--- src/rtl/imem_port_arbiter.sv ---
`default_nettype none
// +--------------------------------------------------------------------------+
// | Module   : imem_port_arbiter                                             |
// | Purpose  : Shares a single-port 2^ADDR_W x 32 sync-read instruction      |
// |            memory between CPU fetch and the boot/debug loader.           |
// | Revision : 1.0  initial release                                          |
// +--------------------------------------------------------------------------+
module imem_port_arbiter #(
  parameter int ADDR_W   = 8,
  parameter int MAX_WAIT = 4
) (
  input  logic              CLK,
  input  logic              RST_n,
  input  logic              FetchReq,
  input  logic [31:0]       FetchAddr,
  output logic              FetchGnt,
  output logic              FetchValid,
  output logic [31:0]       FetchData,
  output logic              FetchErr,
  output logic              CpuStall,
  input  logic              LdReq,
  input  logic              LdWe,
  input  logic [31:0]       LdAddr,
  input  logic [31:0]       LdWrData,
  input  logic              LdDone,
  output logic              LdGnt,
  output logic              LdValid,
  output logic [31:0]       LdRdData,
  output logic              LdErr,
  output logic              MemEn,
  output logic              MemWe,
  output logic [ADDR_W-1:0] MemAddr,
  output logic [31:0]       MemWrData,
  input  logic [31:0]       MemRdData
);

  typedef enum logic [0:0] {
    ST_BOOT = 1'b0,
    ST_RUN  = 1'b1
  } state_t;

  localparam logic [3:0] c_maxWait = 4'(MAX_WAIT);

  state_t      r_state;
  logic [3:0]  r_waitCnt;
  logic        r_rspValid;
  logic        r_rspFetch;
  logic        r_rspRead;
  logic        r_rspErr;

  logic        w_inRun;
  logic        w_preempt;
  logic        w_fetchGnt;
  logic        w_ldGnt;
  logic        w_anyGnt;
  logic [31:0] w_accAddr;
  logic        w_accBad;
  logic        w_memOk;
  logic [31:0] w_rspData;

  function automatic logic badAddr(input logic [31:0] addr);
    return (addr[1:0] != 2'b00) || (addr[31:ADDR_W+2] != '0);
  endfunction

  // Grants are gated by RST_n so nothing is granted while reset is held.
  always_comb begin
    w_inRun    = (r_state == ST_RUN);
    w_preempt  = w_inRun && LdReq && (r_waitCnt == c_maxWait);
    w_fetchGnt = RST_n && w_inRun && FetchReq && !w_preempt;
    w_ldGnt    = RST_n && LdReq && (!w_inRun || !FetchReq || w_preempt);
    w_anyGnt   = w_fetchGnt || w_ldGnt;
    w_accAddr  = w_ldGnt ? LdAddr : FetchAddr;
    w_accBad   = badAddr(w_accAddr);
    w_memOk    = w_anyGnt && !w_accBad;
  end

  always_comb begin
    FetchGnt  = w_fetchGnt;
    LdGnt     = w_ldGnt;
    CpuStall  = !w_inRun || (FetchReq && !w_fetchGnt);
    MemEn     = w_memOk;
    MemWe     = w_memOk && w_ldGnt && LdWe;
    MemAddr   = w_memOk ? w_accAddr[ADDR_W+1:2] : '0;
    MemWrData = w_memOk ? LdWrData : '0;
  end

  always_ff @(posedge CLK or negedge RST_n) begin
    if (!RST_n) begin
      r_state    <= ST_BOOT;
      r_waitCnt  <= '0;
      r_rspValid <= 1'b0;
      r_rspFetch <= 1'b0;
      r_rspRead  <= 1'b0;
      r_rspErr   <= 1'b0;
    end else begin
      case (r_state)
        ST_BOOT: if (LdDone) r_state <= ST_RUN;
        default: r_state <= ST_RUN;
      endcase

      // Counts consecutive cycles the loader has been refused in RUN.
      if (!w_inRun || !LdReq || w_ldGnt) begin
        r_waitCnt <= '0;
      end else if (r_waitCnt != c_maxWait) begin
        r_waitCnt <= r_waitCnt + 4'd1;
      end

      r_rspValid <= w_anyGnt;
      r_rspFetch <= w_fetchGnt;
      r_rspRead  <= w_fetchGnt || !LdWe;
      r_rspErr   <= w_accBad;
    end
  end

  // Errored accesses never touched the memory, so their data is forced to 0.
  always_comb begin
    w_rspData  = (r_rspValid && r_rspRead && !r_rspErr) ? MemRdData : '0;
    FetchValid = r_rspValid && r_rspFetch;
    FetchErr   = r_rspValid && r_rspFetch && r_rspErr;
    FetchData  = r_rspFetch ? w_rspData : '0;
    LdValid    = r_rspValid && !r_rspFetch && (r_rspRead || r_rspErr);
    LdErr      = r_rspValid && !r_rspFetch && r_rspErr;
    LdRdData   = r_rspFetch ? '0 : w_rspData;
  end

endmodule
`default_nettype wire

--- config.mk ---
export PLATFORM = ihp-sg13g2
export DESIGN_NAME = imem_port_arbiter
export DESIGN_NICKNAME = d
export VERILOG_FILES = /design/src/rtl/imem_port_arbiter.sv
export SDC_FILE = /design/constraint.sdc
export NUM_CORES = 1
export LEC_CHECK = 0
export ABC_AREA = 1
export BUFFER_PORTS_ARGS = -buffer_cell sg13g2_buf_2
export CORE_ASPECT_RATIO = 1.75
export CORE_MARGIN = 20
export CORE_UTILIZATION = 30
export DETAILED_ROUTE_END_ITERATION = 10
export GPL_TIMING_DRIVEN = 1
export PLACE_DENSITY_LB_ADDON = 0.2
export SLEW_MARGIN = 5
export SYNTH_ARGS = -nofsm -noshare
export SYNTH_HDL_FRONTEND = slang
export SYNTH_SLANG_ARGS = --single-unit
--- constraint.sdc ---
create_clock -name CLK -period 1.2 [get_ports CLK]
set_input_delay 0.12 -clock CLK [delete_from_list [all_inputs] [get_ports CLK]]
set_output_delay 0.12 -clock CLK [all_outputs]
set_load 0.05 [all_outputs]
======== Yosys cells after proc, flatten, opt, wreduce, memory -nomap -nowiden ========
Cells that the tools add are included.
word-level totals
  bits of input ports ..................... 134
  logic and storage cells ................. 58
  flip-flop bits (word level) ............. 9
operators by class
  reduce and logical (&&, ||, !) cells .... 39
  multiplexer cells ....................... 10
  add/subtract/negate cells ............... 1
  equal/unequal tests ..................... 2
operator list
  cell                 number
  $mux 32              5
  $reduce_bool 22->1   1
  $logic_and 1x1->1    18
  $logic_not 1->1      9
  $logic_or 1x1->1     9
  $mux 4               2
  $mux 8               1
  $add 4x1->4 const B  1
  $eq 4x3->1 const B   1
  $ne 4x3->1 const B   1
  $reduce_bool 2->1    2
  $mux 1               2

======== Depth between registers and ports, before layout ========
Gate-level depths: netlist (run 1).
  word-level depth ........................ 11
  depth in mapped cells ................... 9

======== Worst setup path after synthesis (run 1) ========
OpenSTA, ideal clock, no wires.
  kind .................................... reg-to-output
  start ................................... register r_waitCnt[0]
  end ..................................... output port MemWrData[31]
  data arrival time ....................... 1.606 ns
  stages on the path, launching flop included .. 8
  slack ................................... -0.526 ns
  cells stage by stage .................... dfrbpq_1 > nor2_2 > nand3_1 > nand2b_2 > nor2b_1 > nor2_2 > buf_2 > nor3_1
RTL lines
  element                   RTL line  source
  start: declaration        45        logic [3:0] r_waitCnt;
  start signal: assignment  105       r_waitCnt <= r_waitCnt + 4'd1;
  $eq 4x3->1                68        w_preempt = w_inRun && LdReq && (r_waitCnt == c_maxWait);
  $logic_and 1x1->1         68
  $logic_not 1->1           69        w_fetchGnt = RST_n && w_inRun && FetchReq && !w_preempt;
  $logic_and 1x1->1         69
  via FetchGnt              16        output logic FetchGnt,
  $logic_or 1x1->1          71        w_anyGnt = w_fetchGnt || w_ldGnt;
  $logic_and 1x1->1         74        w_memOk = w_anyGnt && !w_accBad;
  $mux 32                   84        MemWrData = w_memOk ? LdWrData : '0;
  end: declaration          33        output logic [31:0] MemWrData,
The timed path passes the listed nets, and every way through them passes these cells.

======== Worst setup path in the final report (run 1) ========
  start ................................... register r_waitCnt[0]
  end ..................................... output port MemAddr[0]
between the ends
  cells in the longest elaborated chain, start to end .. 10
ends and longest elaborated chain
  element                                                         RTL line  source
  $eq 4x3->1 *                                                    68
  $logic_and 1x1->1 *                                             68
  $logic_or 1x1->1                                                70        w_ldGnt = RST_n && LdReq && (!w_inRun || !FetchReq || w_preempt);
  $logic_and 1x1->1                                               70
  $mux 32                                                         72        w_accAddr = w_ldGnt ? LdAddr : FetchAddr;
  $reduce_bool 22->1 / $reduce_bool 2->1 (equally long branches)  62        return (addr[1:0] != 2'b00) || (addr[31:ADDR_W+2] != '0);
  $logic_or 1x1->1                                                62
  $logic_not 1->1                                                 74
  $logic_and 1x1->1                                               74
  $mux 8 *                                                        83        MemAddr = w_memOk ? w_accAddr[ADDR_W+1:2] : '0;
  end: declaration                                                32        output logic [ADDR_W-1:0] MemAddr,
Every way passes the cells marked *; elsewhere a longest branch is shown, timed or not.

==> results of run 1 <==
layout by cell type (no fill, tap or decap):
cell type	synthesis	routed
sg13g2_buf_2	4	177
sg13g2_inv_1	74	73
sg13g2_nor3_2	38	66
sg13g2_buf_8	4	61
sg13g2_nor2_1	46	43
sg13g2_buf_4	0	43
sg13g2_nor3_1	70	42
sg13g2_buf_1	15	31
sg13g2_nand2_1	18	17
sg13g2_nor2b_1	17	15
sg13g2_nor2_2	4	7
sg13g2_dfrbpq_1	9	6
sg13g2_nand3_1	5	5
sg13g2_inv_2	1	3
sg13g2_buf_16	0	3
sg13g2_dfrbpq_2	0	3
sg13g2_nand2_2	1	2
sg13g2_a21oi_1	2	2
sg13g2_nor2b_2	0	2
sg13g2_nand2b_2	1	1
sg13g2_a21o_1	1	1
sg13g2_and2_1	1	1
sg13g2_nand2b_1	1	1
sg13g2_xnor2_1	1	1
power by group through the flow:
stage                     registers [uW]  clock network [uW]  logic (uW)
final                                414                 156         433
after global routing                 415                 170         466
after CTS                            414                 161         398
after detailed placement             418                   0         384
after global placement               417                   0         376
after floorplan                      417                   0         162
final timing paths:
| kind | start | to | cells after the start |
|---|---|---|---|
| worst min-delay path | LdWe | r_rspRead$_DFF_PN0_ | 2 |
| worst max register to register | r_waitCnt[0]$_DFFE_PN0P_ | r_rspErr$_DFF_PN0_ | 8 |
| worst max-delay path | r_waitCnt[0]$_DFFE_PN0P_ | MemAddr[0] | 10 |
| min in group asynchronous | RST_n | r_waitCnt[2]$_DFFE_PN0P_ | 2 |
| max in group asynchronous | RST_n | r_rspErr$_DFF_PN0_ | 3 |
| worst min register to register | r_waitCnt[1]$_DFFE_PN0P_ | r_waitCnt[1]$_DFFE_PN0P_ | 2 |
final cells by class:
type	count	area [um^2]
repair buffers	312	3986
fillers	478	2988
multi-input cells	206	2277
flip-flops and latches	9	446.3
inverters	75	413.7
clock buffers	3	43.55
clock inverters	1	5.443
routing by layer:
metal	wire length, um	part of all wire [%]	vias to the layer above	track usage [%]
Metal4	323	1.9	2	0.04604
Metal1	-	-	1567	-
Metal3	6928	42	74	15.05
Metal2	9320	56	1446	27.33
Metal5	6	0.036	-	0
logic make-up after synthesis:
| group | count (synthesis) |
|---|---|
| XOR/XNOR | 1 |
| AND/OR/NAND/NOR | 202 |
| flip-flops | 9 |
| AO/OA/AOI/OAI | 3 |
| buffers and inverters | 98 |
repair_timing:
action / 4_1_cts / 5_1_grt
gates resized for setup: 123 / 65
pin swaps: 9 / 14
setup buffers: 8 / 6
gates cloned: 0 / 0
setup endpoints to repair: 86 / 105
stage by stage:
step	setup WS [ns]	hold WS, ns	power, uW	setup TNS [ns]
after floorplan	-0.08001	0.1890	578.8	-2.806
after CTS	-0.1586	0.09385	973.0	-5.503
final	-0.1727	0.09832	1004	-5.277
after global routing	-0.2594	0.1070	1050	-9.081
after detailed placement	-0.03669	0.2664	802.0	-0.4473
after global placement	-0.001984	0.2609	793.5	-0.003866
registers in the layout (all words and copies together), names as in the netlist:
name / cells
r_rspFetch: 1
r_waitCnt: 4
r_rspValid: 1
r_rspErr: 1
r_rspRead: 1
r_state: 1
==> run summary, run 1 <==
The flow ran to the end, but the final reports show violations. The checks that failed: setup timing. The ratio of routed vias to standard cells came out at 5.097. For this design the static power due to leakage is 0.2749 uW. The clock root buffer master is sg13g2_buf_4. Across every metal layer, demand over resource in global routing totals 10.21%. The count of final max-slew check failures came out at 0. The part of the power in the clock network came out at 15.6%.

Ranked by instance count, the synthesized netlist is headed by sg13g2_inv_1, sg13g2_nor3_1, sg13g2_nor2_1. The remaining number of nets flagged by the antenna check after routing came out at 0. The count of pins on the block boundary came out at 247. Among all stages on the critical path, the largest delay is contributed by sg13g2_dfrbpq_2. The placed instance count is 591. In the finished design, the share of the clock period the worst path needs comes to 114.4%. The first detailed-routing pass ran for 4 iterations. Of the post-synthesis cell area, the part taken by muxes is 0%.

The complex-gate fraction of the synthesized area came out at 0.9815%. TritonCTS built the clock tree. Summed over all instances, the cell type with the most area after synthesis is sg13g2_nor3_1.

Averaged over all synthesized cells, the footprint is 10.04 um^2. The core box area is 10,160 um^2. The total number of vias came out at 3,089.

The critical path data required time is 1.08 ns. The count of final hold-check violations came out at 0. Setup slack on the critical path of the routed design comes to -0.1727 ns. The number of nets handed over by synthesis was 447. For this run, the leading register cell type out of synthesis is sg13g2_dfrbpq_1. The final standard cell area without fillers is 7172 um^2. The sequential area share after synthesis came out at 14.03%. The kind of cell with the highest combined delay on the critical path is simple AND/OR/NAND/NOR gates. The residual overflow from global routing is 0. The number of standard cells after synthesis came out at 313. The max-capacitance violation count is 0. The fraction of power spent switching nets is 27.71%. After detailed routing, the number of remaining DRC violations is 0. Once layout is complete, the utilization of the core stands at 70.59%. By area, the combinational part of the netlist is dominated by simple AND/OR/NAND/NOR gates. The number of diodes came out at 0. For this run, the number of Yosys warnings is 1. The clock transition at the register clock pins on the worst setup and hold paths after CTS is 0.04 ns.

The critical path is of the reg -> out type. The number of port buffers came out at 246. The parity-gate share of the synthesized area counting xor and xnor cells came out at 0.4619%. The fmax came out at 728.5 MHz. The switching power summed over all nets came out at 278.1 uW. The total number of tap cells came out at 0. The netlist area before placement came out at 3143 um^2. The power share of the combinational group is 43.1%. In the final layout, the share of cells above drive strength 1 is 60.73%. The final cell count without fillers is 606.

The final wirelength is 16,580 um. The worst path buffer plus inverter count came out at 3. The average wire per standard cell came out at 27.36 um. The data arrival time at the worst-slack endpoint came out at 1.25 ns. Once the floorplan was initialized, standard cells occupied 30.93% of the core. The clock reaches the later pin of the worst-skew pair after 0.16 ns. The sequential cell fraction of total power is 41.3%. The flip-flop and latch count after synthesis came out at 9. The critical path goes through nor2_2 -> nand3_1 -> nand2b_2 -> nand2_2 -> nor2_2 -> nor2_2 -> buf_2 -> buf_8 -> nor3_2 -> buf_8.

The number of global-route vias before repair came out at 2,988. The initial antenna violation count came to 0. The max-fanout violation count came out at 0. The power density over cell area came out at 140.0 nW/um^2. The top cell type by area accounts for 20.21% of the synthesized area.

The maximum fanout along the worst path came out at 4. The clock sink total is 9. The relative slew slack is 91.19%. Setup repair after global routing could not meet its margin everywhere. The time the worst path needs with I/O delays and setup came out at 1.373 ns. The first-pass GRT wire length came out at 22,820 um. The number of distinct library cell variants in the gate-level netlist after synthesis came out at 20. The area growth from synthesis to layout is 128.2%. Yosys instantiated no cell more often than sg13g2_inv_1.

The min-delay analysis places its worst path in the category in -> reg. VDD sags by at most 2.454 mV. After synthesis, the cell types taking the most area are sg13g2_nor3_1, sg13g2_nor3_2, sg13g2_dfrbpq_1. The x dimension of the die is 117.4 um.

The area of the die came out at 20,580 um^2. The count of hold buffers inserted by post-cts repair came out at 0. The detailed placer's ending HPWL came out at 12,760 um.

The number of core rows came out at 35. The worst clock skew on the final layout came out at 0.003122 ns. The CTS H-tree depth came out at 1.

The cell that appears most often on the critical path is sg13g2_nor2_2. The routability congestion estimate from global placement came out at 0.6340. The worst setup path is launched from a flip-flop. On the worst path, the slowest cell contributes a delay of 0.19 ns. The pin count of the biggest net entering global routing came out at 9.

The total cell area at the placement stage is 5775 um^2. The number of DRC violations after detailed-routing iteration 0 is 138. The clock passes through at most 2 buffers. After Yosys synthesis, and, or, nand and nor cells account for 63.86% of the synthesized area. The vertical extent of the die came out at 175.4 um. The final-report setup violation count is 41.

The total CTS buffers is 3. The internal portion of total power is 725.4 uW. Setup slack on the worst reg-to-reg path comes out at 0.17 ns. The count of nets after finishing came out at 741. The worst setup path is captured at an output pin. The transition at the pin with the smallest max-transition slack is 0.2210 ns.
Note: power is estimated with default switching activity, not from simulation.
==> inputs of run 2 (changes only) <==
CORE_UTILIZATION = 36   (was 30)
SETUP_SLACK_MARGIN = 0.05   (was not set)
==> run 2 against run 1 <==
The run now fails in global routing (5_1_grt). Synthesized cell count stayed put. Synthesized area stayed put.
==> run summary, run 2 <==
The dominant cell type by area after synthesis is sg13g2_nor3_1 (unchanged). The worst endpoint type is a top-level output. The total CTS buffers was 3 (unchanged).

Once global-route timing repair stopped, the endpoint with the least setup slack was MemWrData[2]. The sequential area share after synthesis came out at 14.03% (unchanged). The clock sink total is 9 (unchanged). The vertical extent of the die is 163.6 um (was 175.4 um).

The post-synthesis area per instance is 10.04 um^2 (unchanged). The synthesized netlist net count is 447 (unchanged). Status: aborted with a tool error (was complete, but fails checks). The top cell type's share of synthesized area is 20.21% (unchanged). The largest buffer count on any clock path came to 2 (unchanged). The CTS H-tree depth came out at 1 (unchanged).

The total cell area at the placement stage is 6131 um^2 (was 5775 um^2). Top post-synthesis cells by area: sg13g2_nor3_1, sg13g2_nor3_2, sg13g2_dfrbpq_1 (unchanged). Most frequent cells after synthesis: sg13g2_inv_1, sg13g2_nor3_1, sg13g2_nor2_1 (unchanged). The clock root buffer master is sg13g2_buf_4 (unchanged).

The netlist area before placement came out at 3143 um^2 (unchanged). The most common flop cell mapped by yosys is sg13g2_dfrbpq_1 (unchanged). The number of port buffers is 246 (unchanged). The first error in the log reads "[ERROR DPL-0038] Utilization greater than 100%, impossible to legalize".

The number of standard cells after synthesis came out at 313 (unchanged). The number of core rows came out at 31 (was 35). The pin count of the biggest net entering global routing came out at 9. The count of hold buffers inserted by post-cts repair is 0 (unchanged).

The x dimension of the die came out at 110.6 um (was 117.4 um). The count of pins on the block boundary came to 247 (unchanged). The effective utilization at floorplan is 38.27% (was 30.93%). The number of distinct library cell variants in the gate-level netlist after synthesis came out at 20 (unchanged). The yosys synthesis warning count is 1 (unchanged). The flip-flop and latch count after synthesis is 9 (unchanged). The leading cell type by number of instances after synthesis is sg13g2_inv_1 (unchanged). The routability congestion estimate from global placement came out at 0.6513 (was 0.6340).

The detailed placer's ending HPWL is 13,150 um (was 12,760 um). It got as far as global routing (5_1_grt) and failed there.
-- run 2: through the flow --
stage | TNS [ns] | setup slack, ns | std cells | hold WS (ns)
after floorplan | -2.785 | -0.07983 | 313 | 0.1890
after global placement | -0.1534 | -0.01473 | 589 | 0.2625
after detailed placement | -0.7851 | -0.04822 | 589 | 0.2679
after CTS | -6.324 | -0.1769 | 608 | 0.09345
-- run 2: repair_timing --
action,CTS
setup buffers,15
resized for setup,126
pin swaps,15
endpoints found under the setup margin,93
-- run 2: kinds of logic after synthesis --
| logic type | count (synthesis) | share of synthesized area, % |
|---|---|---|
| buf+inv | 98 | 20.67 |
| xor+xnor | 1 | 0.4619 |
| simple gates | 202 | 63.86 |
| compound gates | 3 | 0.9815 |
| flops | 9 | 14.03 |
==> inputs of run 3 (changes only) <==
CORE_ASPECT_RATIO = not set   (was 1.75)
CORE_UTILIZATION = 35   (was 36)
PLACE_DENSITY_LB_ADDON = 0.15   (was 0.2)
SETUP_SLACK_MARGIN = not set   (was 0.05)
==> run 3 against run 2 <==
The flow now finishes, with violations (setup timing).
==> run summary, run 3 (synthesized netlist as in run 1, its figures left out) <==
Status: complete, but fails checks (was aborted with a tool error). The checks that failed: setup timing. The routability congestion estimate from global placement came out at 0.6334 (was 0.6513). The final-report setup violation count came out at 44. Leaving out fill and tap cells, the most frequent cell in the layout is sg13g2_buf_2.

Using the TritonRoute via totals, the vias-per-cell ratio works out to 5.664. Traced cell by cell, the critical path runs through nor2_2 -> nand3_1 -> buf_2 -> a21oi_2 -> nor2_2 -> nor2_2 -> buf_8 -> buf_16 -> nor3_2 -> buf_8. The count of final hold-check violations came to 0. The worst clock skew on the final layout came out at 0.001628 ns. The total track usage came out at 12.13%. The total CTS buffers came out at 3 (unchanged). The standby leakage power came out at 0.1760 uW. The power density over cell area came out at 137.7 nW/um^2. The count of hold buffers inserted by post-cts repair came to 0 (unchanged).

The number of antenna diodes in the final layout is 0. The detailed-routed wire length on Metal3 is 7967 um. Headroom to the max-slew limit came out at 89.64%. The number of global-route vias before repair came out at 2,940. The max-capacitance violation count came out at 0. Entering global routing, the biggest net connects 9 pins.

Compared with the post-synthesis result, the final layout area differs by 142.3%. The overall power of the completed layout came out at 1048 uW. The routed length on Metal2 is 10,700 um. The clock root buffer master is sg13g2_buf_4 (unchanged). Among the stages of the critical path, the cell type that occurs most often is sg13g2_nor2_2. The effective utilization at floorplan came out at 36.63% (was 38.27%). After detailed routing, the average wire length per cell comes to 33.72 um. The number of DRC violations after detailed-routing iteration 0 is 387.

The detailed placer's ending HPWL is 12,250 um (was 13,150 um). After clock tree synthesis, the clock-pin slew on the worst setup and hold paths is 0.04 ns. The TritonCTS clock tree is built. Data on the critical path arrives at its endpoint at 1.32 ns. The clock network latency to the later pin of the worst-skew pair came out at 0.17 ns. The number of core rows is 24 (was 31). The sort of element at the start of the critical path is a flip-flop. Summed over all layers, the global routing overflow is 0. Cells with a size suffix above 1 make up 65.79% of the layout. The utilization of the core after routing is 88.75%. The maximum fanout along the worst path is 8. The area of the die came out at 18,160 um^2. The final standard cell area without fillers came out at 7613 um^2.

r_waitCnt holds more flip-flops than any other register. The worst-case vdd ir drop is 0.7954 mV. The number of port buffers was 246 (unchanged). The slowest cell on the critical path is sg13g2_dfrbpq_2. In this run the worst hold path is classified as in -> reg. The final worst-path setup slack is -0.2361 ns.

The remaining number of nets flagged by the antenna check after routing came out at 0. In the final timing run, aggregate negative setup slack is -8.663 ns. The final wirelength is 20,500 um.

The critical path data required time came out at 1.08 ns. The number of iterations in the first detailed-routing pass came out at 5. The flip-flop count of the largest register after layout came out at 4.

The clock sink total is 9 (unchanged). The total number of vias is 3,444. Together, buffers and inverters on the worst path number 4.

The largest buffer count on any clock path is 2 (unchanged). The design received a total of 0 well taps at floorplan. The x dimension of the die is 134.8 um (was 110.6 um). The CTS H-tree depth was 1 (unchanged). The transition at the pin with the smallest max-transition slack came out at 0.2598 ns. The count of nets after finishing came out at 743. In this design, the largest share of critical-path delay is due to buffers and inverters. The endpoint kind of the worst setup timing path is an output pin. In the routed design, unresolved DRC markers number 0. The count of final max-slew check failures is 0. Based on the critical path, the design can be clocked at up to 696.3 MHz. The largest single stage delay on the critical path is 0.19 ns. The initial antenna violation count came to 0.

Setup repair after global routing could not meet its margin everywhere. The total cell area at the placement stage is 5681 um^2 (was 6131 um^2). By startpoint and endpoint, the worst setup path is classified as reg -> out. The max-fanout violation count came to 0.

The time the worst path needs with I/O delays and setup came out at 1.436 ns. Counting the fill cells in the layout gives 241. The share of the cycle needed by the critical path after routing came out at 119.7%. The routed length on Metal4 came out at 1786 um. The vertical extent of the die is 134.8 um (was 163.6 um). The first global-routing pass estimated 23,310 um of wire. In the layout the commonest cells are sg13g2_buf_2, sg13g2_nor3_2, sg13g2_inv_1. The count of pins on the block boundary is 247 (unchanged). The core box area came out at 8578 um^2.
[run 3: worst paths after layout]
path | start | endpoint | slack, ns | cells after the start
max | r_waitCnt[0]$_DFFE_PN0P_ | MemWrData[5] | -0.24 | 10
min | LdDone | r_state$_DFF_PN0_ | 0.12 | 2
max reg2reg | r_waitCnt[0]$_DFFE_PN0P_ | r_rspErr$_DFF_PN0_ | 0.10 | 8
min reg2reg | r_waitCnt[1]$_DFFE_PN0P_ | r_waitCnt[1]$_DFFE_PN0P_ | 0.33 | 2
max in group asynchronous | RST_n | r_waitCnt[0]$_DFFE_PN0P_ | 0.78 | 2
min in group asynchronous | RST_n | r_waitCnt[3]$_DFFE_PN0P_ | 0.17 | 1
[run 3: per-stage QoR]
stage	hold WS [ns]	cells	setup slack [ns]
CTS	0.09475	601	-0.1618
floorplan	0.1890	313	-0.08001
finish	0.1196	608	-0.2361
detailed placement	0.2703	585	-0.02688
global route	0.1163	608	-0.3327
global placement	0.2711	585	-0.002757
[run 3: cell type report]
cell class | instances | area (um^2) | share of cell area [%]
repair buffers | 314 | 4229 | 55.55
clock inverters | 1 | 5.443 | 0.07150
multi-input cells | 206 | 2475 | 32.51
clock buffers | 3 | 43.55 | 0.5720
inverters | 75 | 413.7 | 5.434
flip-flops and latches | 9 | 446.3 | 5.863
[run 3: where the power goes]
| group | switching (uW) | internal [uW] | total, uW |
|---|---|---|---|
| clock network | 74.3 | 94.2 | 169 |
| registers | 5.02 | 410 | 415 |
| logic | 247 | 217 | 465 |
[run 3: timing repair]
action,4_1_cts,5_1_grt
endpoints found under the setup margin,94,111
setup buffers,12,11
resized for setup,145,117
hold endpoints to repair,0,0
pin swaps,11,12
[run 3: routing by layer]
layer | track usage, % | vias up | part of all wire [%]
Metal5 | 0 | - | 0.22
Metal4 | 0.8169 | 2 | 8.7
Metal3 | 17.48 | 244 | 39
Metal2 | 32.20 | 1634 | 52
Metal1 | - | 1564 | -
==> inputs of run 4 (changes only) <==
--- a/config.mk
+++ b/config.mk
@@ -11,2 +11,3 @@
 export CORE_UTILIZATION = 35
+export CTS_CLUSTER_SIZE = 6
 export DETAILED_ROUTE_END_ITERATION = 10
==> constraint.sdc (replaced) <==
create_clock -name CLK -period 1.2 [get_ports CLK]
set_input_delay 0.06 -clock CLK [delete_from_list [all_inputs] [get_ports CLK]]
set_output_delay 0.06 -clock CLK [all_outputs]
set_load 0.05 [all_outputs]
==> run 4 against run 3 <==
The run still ends with setup timing unresolved. Worst setup slack better by 0.085 ns. Routed wire length fell by 22%. Critical path depth grew 1. Final cell count is 1.2% lower. Final area decreased by 15%. First-iteration DRC count shrank 64%. Non-clock buffer count down 7. Via count fell by 14%. Die area unchanged. Combinational power down 15%. Hold slack got worse by 0.079 ns. Sequential power about the same. Largest cell class unchanged. Largest power group is now sequential cells.
==> run summary, run 4 (synthesized netlist as in run 1, its figures left out) <==
The clock transition at the register clock pins on the worst setup and hold paths after CTS is 0.04 ns (about the same). The sort of element at the start of the critical path is a flip-flop (unchanged). The clock sink total is 9 (unchanged). The count of nets after finishing is 736 (was 743). The remaining number of nets flagged by the antenna check after routing is 0 (unchanged). The relative slew slack is 91.21% (was 89.64%). The area taken by flip-flops and latches is 448.2 um^2 (was 446.3 um^2).

The first-pass GRT wire length came to 22,150 um (was 23,310 um). The total number of tap cells is 0 (unchanged). Status: complete, but fails checks (unchanged). The cell depth of the worst flop-to-flop path is 9 (was 8). The vertical extent of the die is 134.8 um (unchanged).

The filler cell count is 399 (was 241). RSZ-0062 raised after global routing: true (unchanged). The time the worst path needs with I/O delays and setup came out at 1.351 ns (was 1.436 ns). The worst clock skew on the final layout is 0.004346 ns (was 0.001628 ns).

The initial antenna violation count was 0 (unchanged). The multi-input gate area in the final layout is 2117 um^2 (was 2475 um^2). The worst hold margin came out at 0.04108 ns (was 0.1196 ns). The utilization of the core after routing came out at 75.13% (was 88.75%). The transition at the pin with the smallest max-transition slack came out at 0.2205 ns (was 0.2598 ns). The ratio of routed vias to standard cells was 4.942 (was 5.664). The final worst-path setup slack was -0.1513 ns (was -0.2361 ns). The power density over cell area was 150.6 nW/um^2 (was 137.7 nW/um^2). The area added between synthesis and finish came to 105.1% (was 142.3%). The start point of the worst min-delay path is LdWe (was LdDone).

The final wirelength is 15,930 um (was 20,500 um). The routed length on Metal2 came out at 8508 um (was 10,700 um). The count of pins on the block boundary came out at 247 (unchanged). Violated checks: setup timing (unchanged). The largest buffer count on any clock path is 2 (unchanged).

The fmax is 740.0 MHz (was 696.3 MHz). The CTS H-tree depth is 1 (unchanged). The maximum fanout along the worst path came to 6 (was 8).

The number of iterations in the first detailed-routing pass was 4 (was 5). The data arrival time at the worst-slack endpoint came out at 1.29 ns (was 1.32 ns). The total negative slack was -4.708 ns (was -8.663 ns).

The total CTS buffers is 3 (unchanged). The launching point of the worst reg2reg path is r_state$_DFF_PN0_ (was r_waitCnt[0]$_DFFE_PN0P_). The end of the worst register-to-register path was r_waitCnt[0]$_DFFE_PN0P_ (was r_rspErr$_DFF_PN0_). The residual overflow from global routing is 0 (unchanged). The core box area was 8578 um^2 (unchanged). The number of diodes came out at 0 (unchanged). The final-report setup violation count is 41 (was 44). The pin count of the biggest net entering global routing came out at 9 (unchanged). The post-route DRC violation count came out at 0 (unchanged). The number of global-route vias before repair is 2,911 (was 2,940).

The critical path data required time came out at 1.14 ns (was 1.08 ns). The count of final max-slew check failures came out at 0 (unchanged). The start-to-end type of the worst setup path was reg -> out (unchanged). The minimum setup slack among reg-to-reg paths is 0.14 ns (was 0.10 ns).

The flip-flop count of the largest register after layout came to 4 (unchanged). The routability congestion estimate from global placement is 0.6249 (was 0.6334). The worst-case vdd ir drop is 1.074 mV (was 0.7954 mV).

The total track usage is 11.39% (was 12.13%). The clock network latency to the later pin of the worst-skew pair came out at 0.17 ns (about the same). The TritonCTS clock tree was built (unchanged).

The standby leakage power is 0.2002 uW (was 0.1760 uW). The count of hold buffers inserted by post-cts repair is 0 (unchanged). The type of the tightest min-delay check is in -> reg (unchanged).

The endpoint kind of the worst setup timing path is an output pin (unchanged). The x dimension of the die came out at 134.8 um (unchanged). The number of core rows is 24 (unchanged). The total number of vias was 2,970 (was 3,444). The average wire per standard cell is 26.50 um (was 33.72 um). The number of port buffers is 246 (unchanged). The max-fanout violation count came out at 0 (unchanged).

The area of the die came to 18,160 um^2 (unchanged). Commonest cells after routing, fill and taps aside: sg13g2_buf_2, sg13g2_inv_1, sg13g2_nor3_1 (was sg13g2_buf_2, sg13g2_nor3_2, sg13g2_inv_1). The register bank with the most flops is r_waitCnt (unchanged). The share of the cycle needed by the critical path after routing is 112.6% (was 119.7%). The number of DRC violations after detailed-routing iteration 0 came out at 141 (was 387). The fraction of final layout cells with drive strength greater than 1 is 56.41% (was 65.79%). The count of final hold-check violations was 0 (unchanged).

The destination of the critical timing path is MemWrData[29] (was MemWrData[5]). The detailed placer's ending HPWL is 12,370 um (was 12,250 um). The detailed-routed wire length on Metal3 came out at 6923 um (was 7967 um). The routed length on Metal4 came out at 495 um (was 1786 um).

The worst setup path startpoint is r_waitCnt[2]$_DFFE_PN0P_ (was r_waitCnt[0]$_DFFE_PN0P_). The max-capacitance violation count is 0 (unchanged). The most common cell after layout, fill and taps aside is sg13g2_buf_2 (unchanged).

The clock root buffer master is sg13g2_buf_4 (unchanged). The effective utilization at floorplan came out at 36.63% (unchanged).
run 4: cell types whose count changed in the layout (fill, tap and decap cells not counted), moves of 2 or more:
cell            delta
sg13g2_nor2b_1     -3
sg13g2_buf_8      -30
sg13g2_buf_1       +5
sg13g2_buf_16      -2
sg13g2_buf_2      +62
sg13g2_nor3_2     -50
sg13g2_buf_4      -42
sg13g2_inv_2       -2
sg13g2_inv_1       +2
sg13g2_nor2b_2     +3
sg13g2_nor3_1     +50
run 4: critical path, stage by stage, from the launching register on:
cell             delay (ns)
sg13g2_dfrbpq_2        0.19
sg13g2_inv_2           0.03
sg13g2_nor2_2          0.04
sg13g2_nand3_1         0.14
sg13g2_nand2b_2        0.07
sg13g2_nand2_2         0.06
sg13g2_nor2_2          0.07
sg13g2_nor2_2          0.08
sg13g2_buf_8           0.10
sg13g2_buf_8           0.08
sg13g2_nor3_2          0.13
sg13g2_buf_8           0.12
run 4: layer usage:
metal | up-vias | GRT usage [%] | share of wire, %
Metal2 | 1334 | 29.83 | 53
Metal3 | 89 | 17.10 | 43
Metal1 | 1547 | - | -
Metal5 | - | 0 | 0
Metal4 | 0 | 0.2635 | 3.1
run 4: where the power goes:
group	internal, uW	switching, uW
Sequential	410	5.97
Clock	94.0	65.0
Combinational	197	198
run 4: worst min path at each step:
stage	slack, ns	to	cells past startpoint
after floorplan	0.13	r_rspRead$_DFF_PN0_	1
after global placement	0.20	r_rspRead$_DFF_PN0_	2
after detailed placement	0.21	r_rspRead$_DFF_PN0_	2
after CTS	0.04	r_rspRead$_DFF_PN0_	2
after global routing	0.04	r_rspRead$_DFF_PN0_	2
final	0.04	r_rspRead$_DFF_PN0_	2
run 4: per-stage QoR:
| step | std cells | instance area [um^2] | setup WS (ns) | power [uW] |
|---|---|---|---|---|
| detailed placement | 580 | 5585 | -0.01982 | 773.0 |
| global route | 601 | 6445 | -0.2859 | 1017 |
| CTS | 599 | 6332 | -0.1359 | 942.0 |
| global placement | 580 | 5585 | 0.02540 | 762.4 |
| finish | 601 | 6445 | -0.1513 | 970.3 |
| floorplan | 313 | 3164 | -0.04401 | 572.9 |
run 4: cell type report:
class                           count  area share [%]
Timing Repair Buffer              307           53.07
Multi-Input combinational cell    206           32.85
Sequential cell                     9           6.954
Inverter                           75           6.363
Clock buffer                        3          0.6757
Clock inverter                      1         0.08446
run 4: what timing repair did:
item,in CTS,in global routing
setup endpoints to repair,41,87
setup buffers,15,9
resized for setup,82,30
pin swaps,14,10
gates cloned,0,0
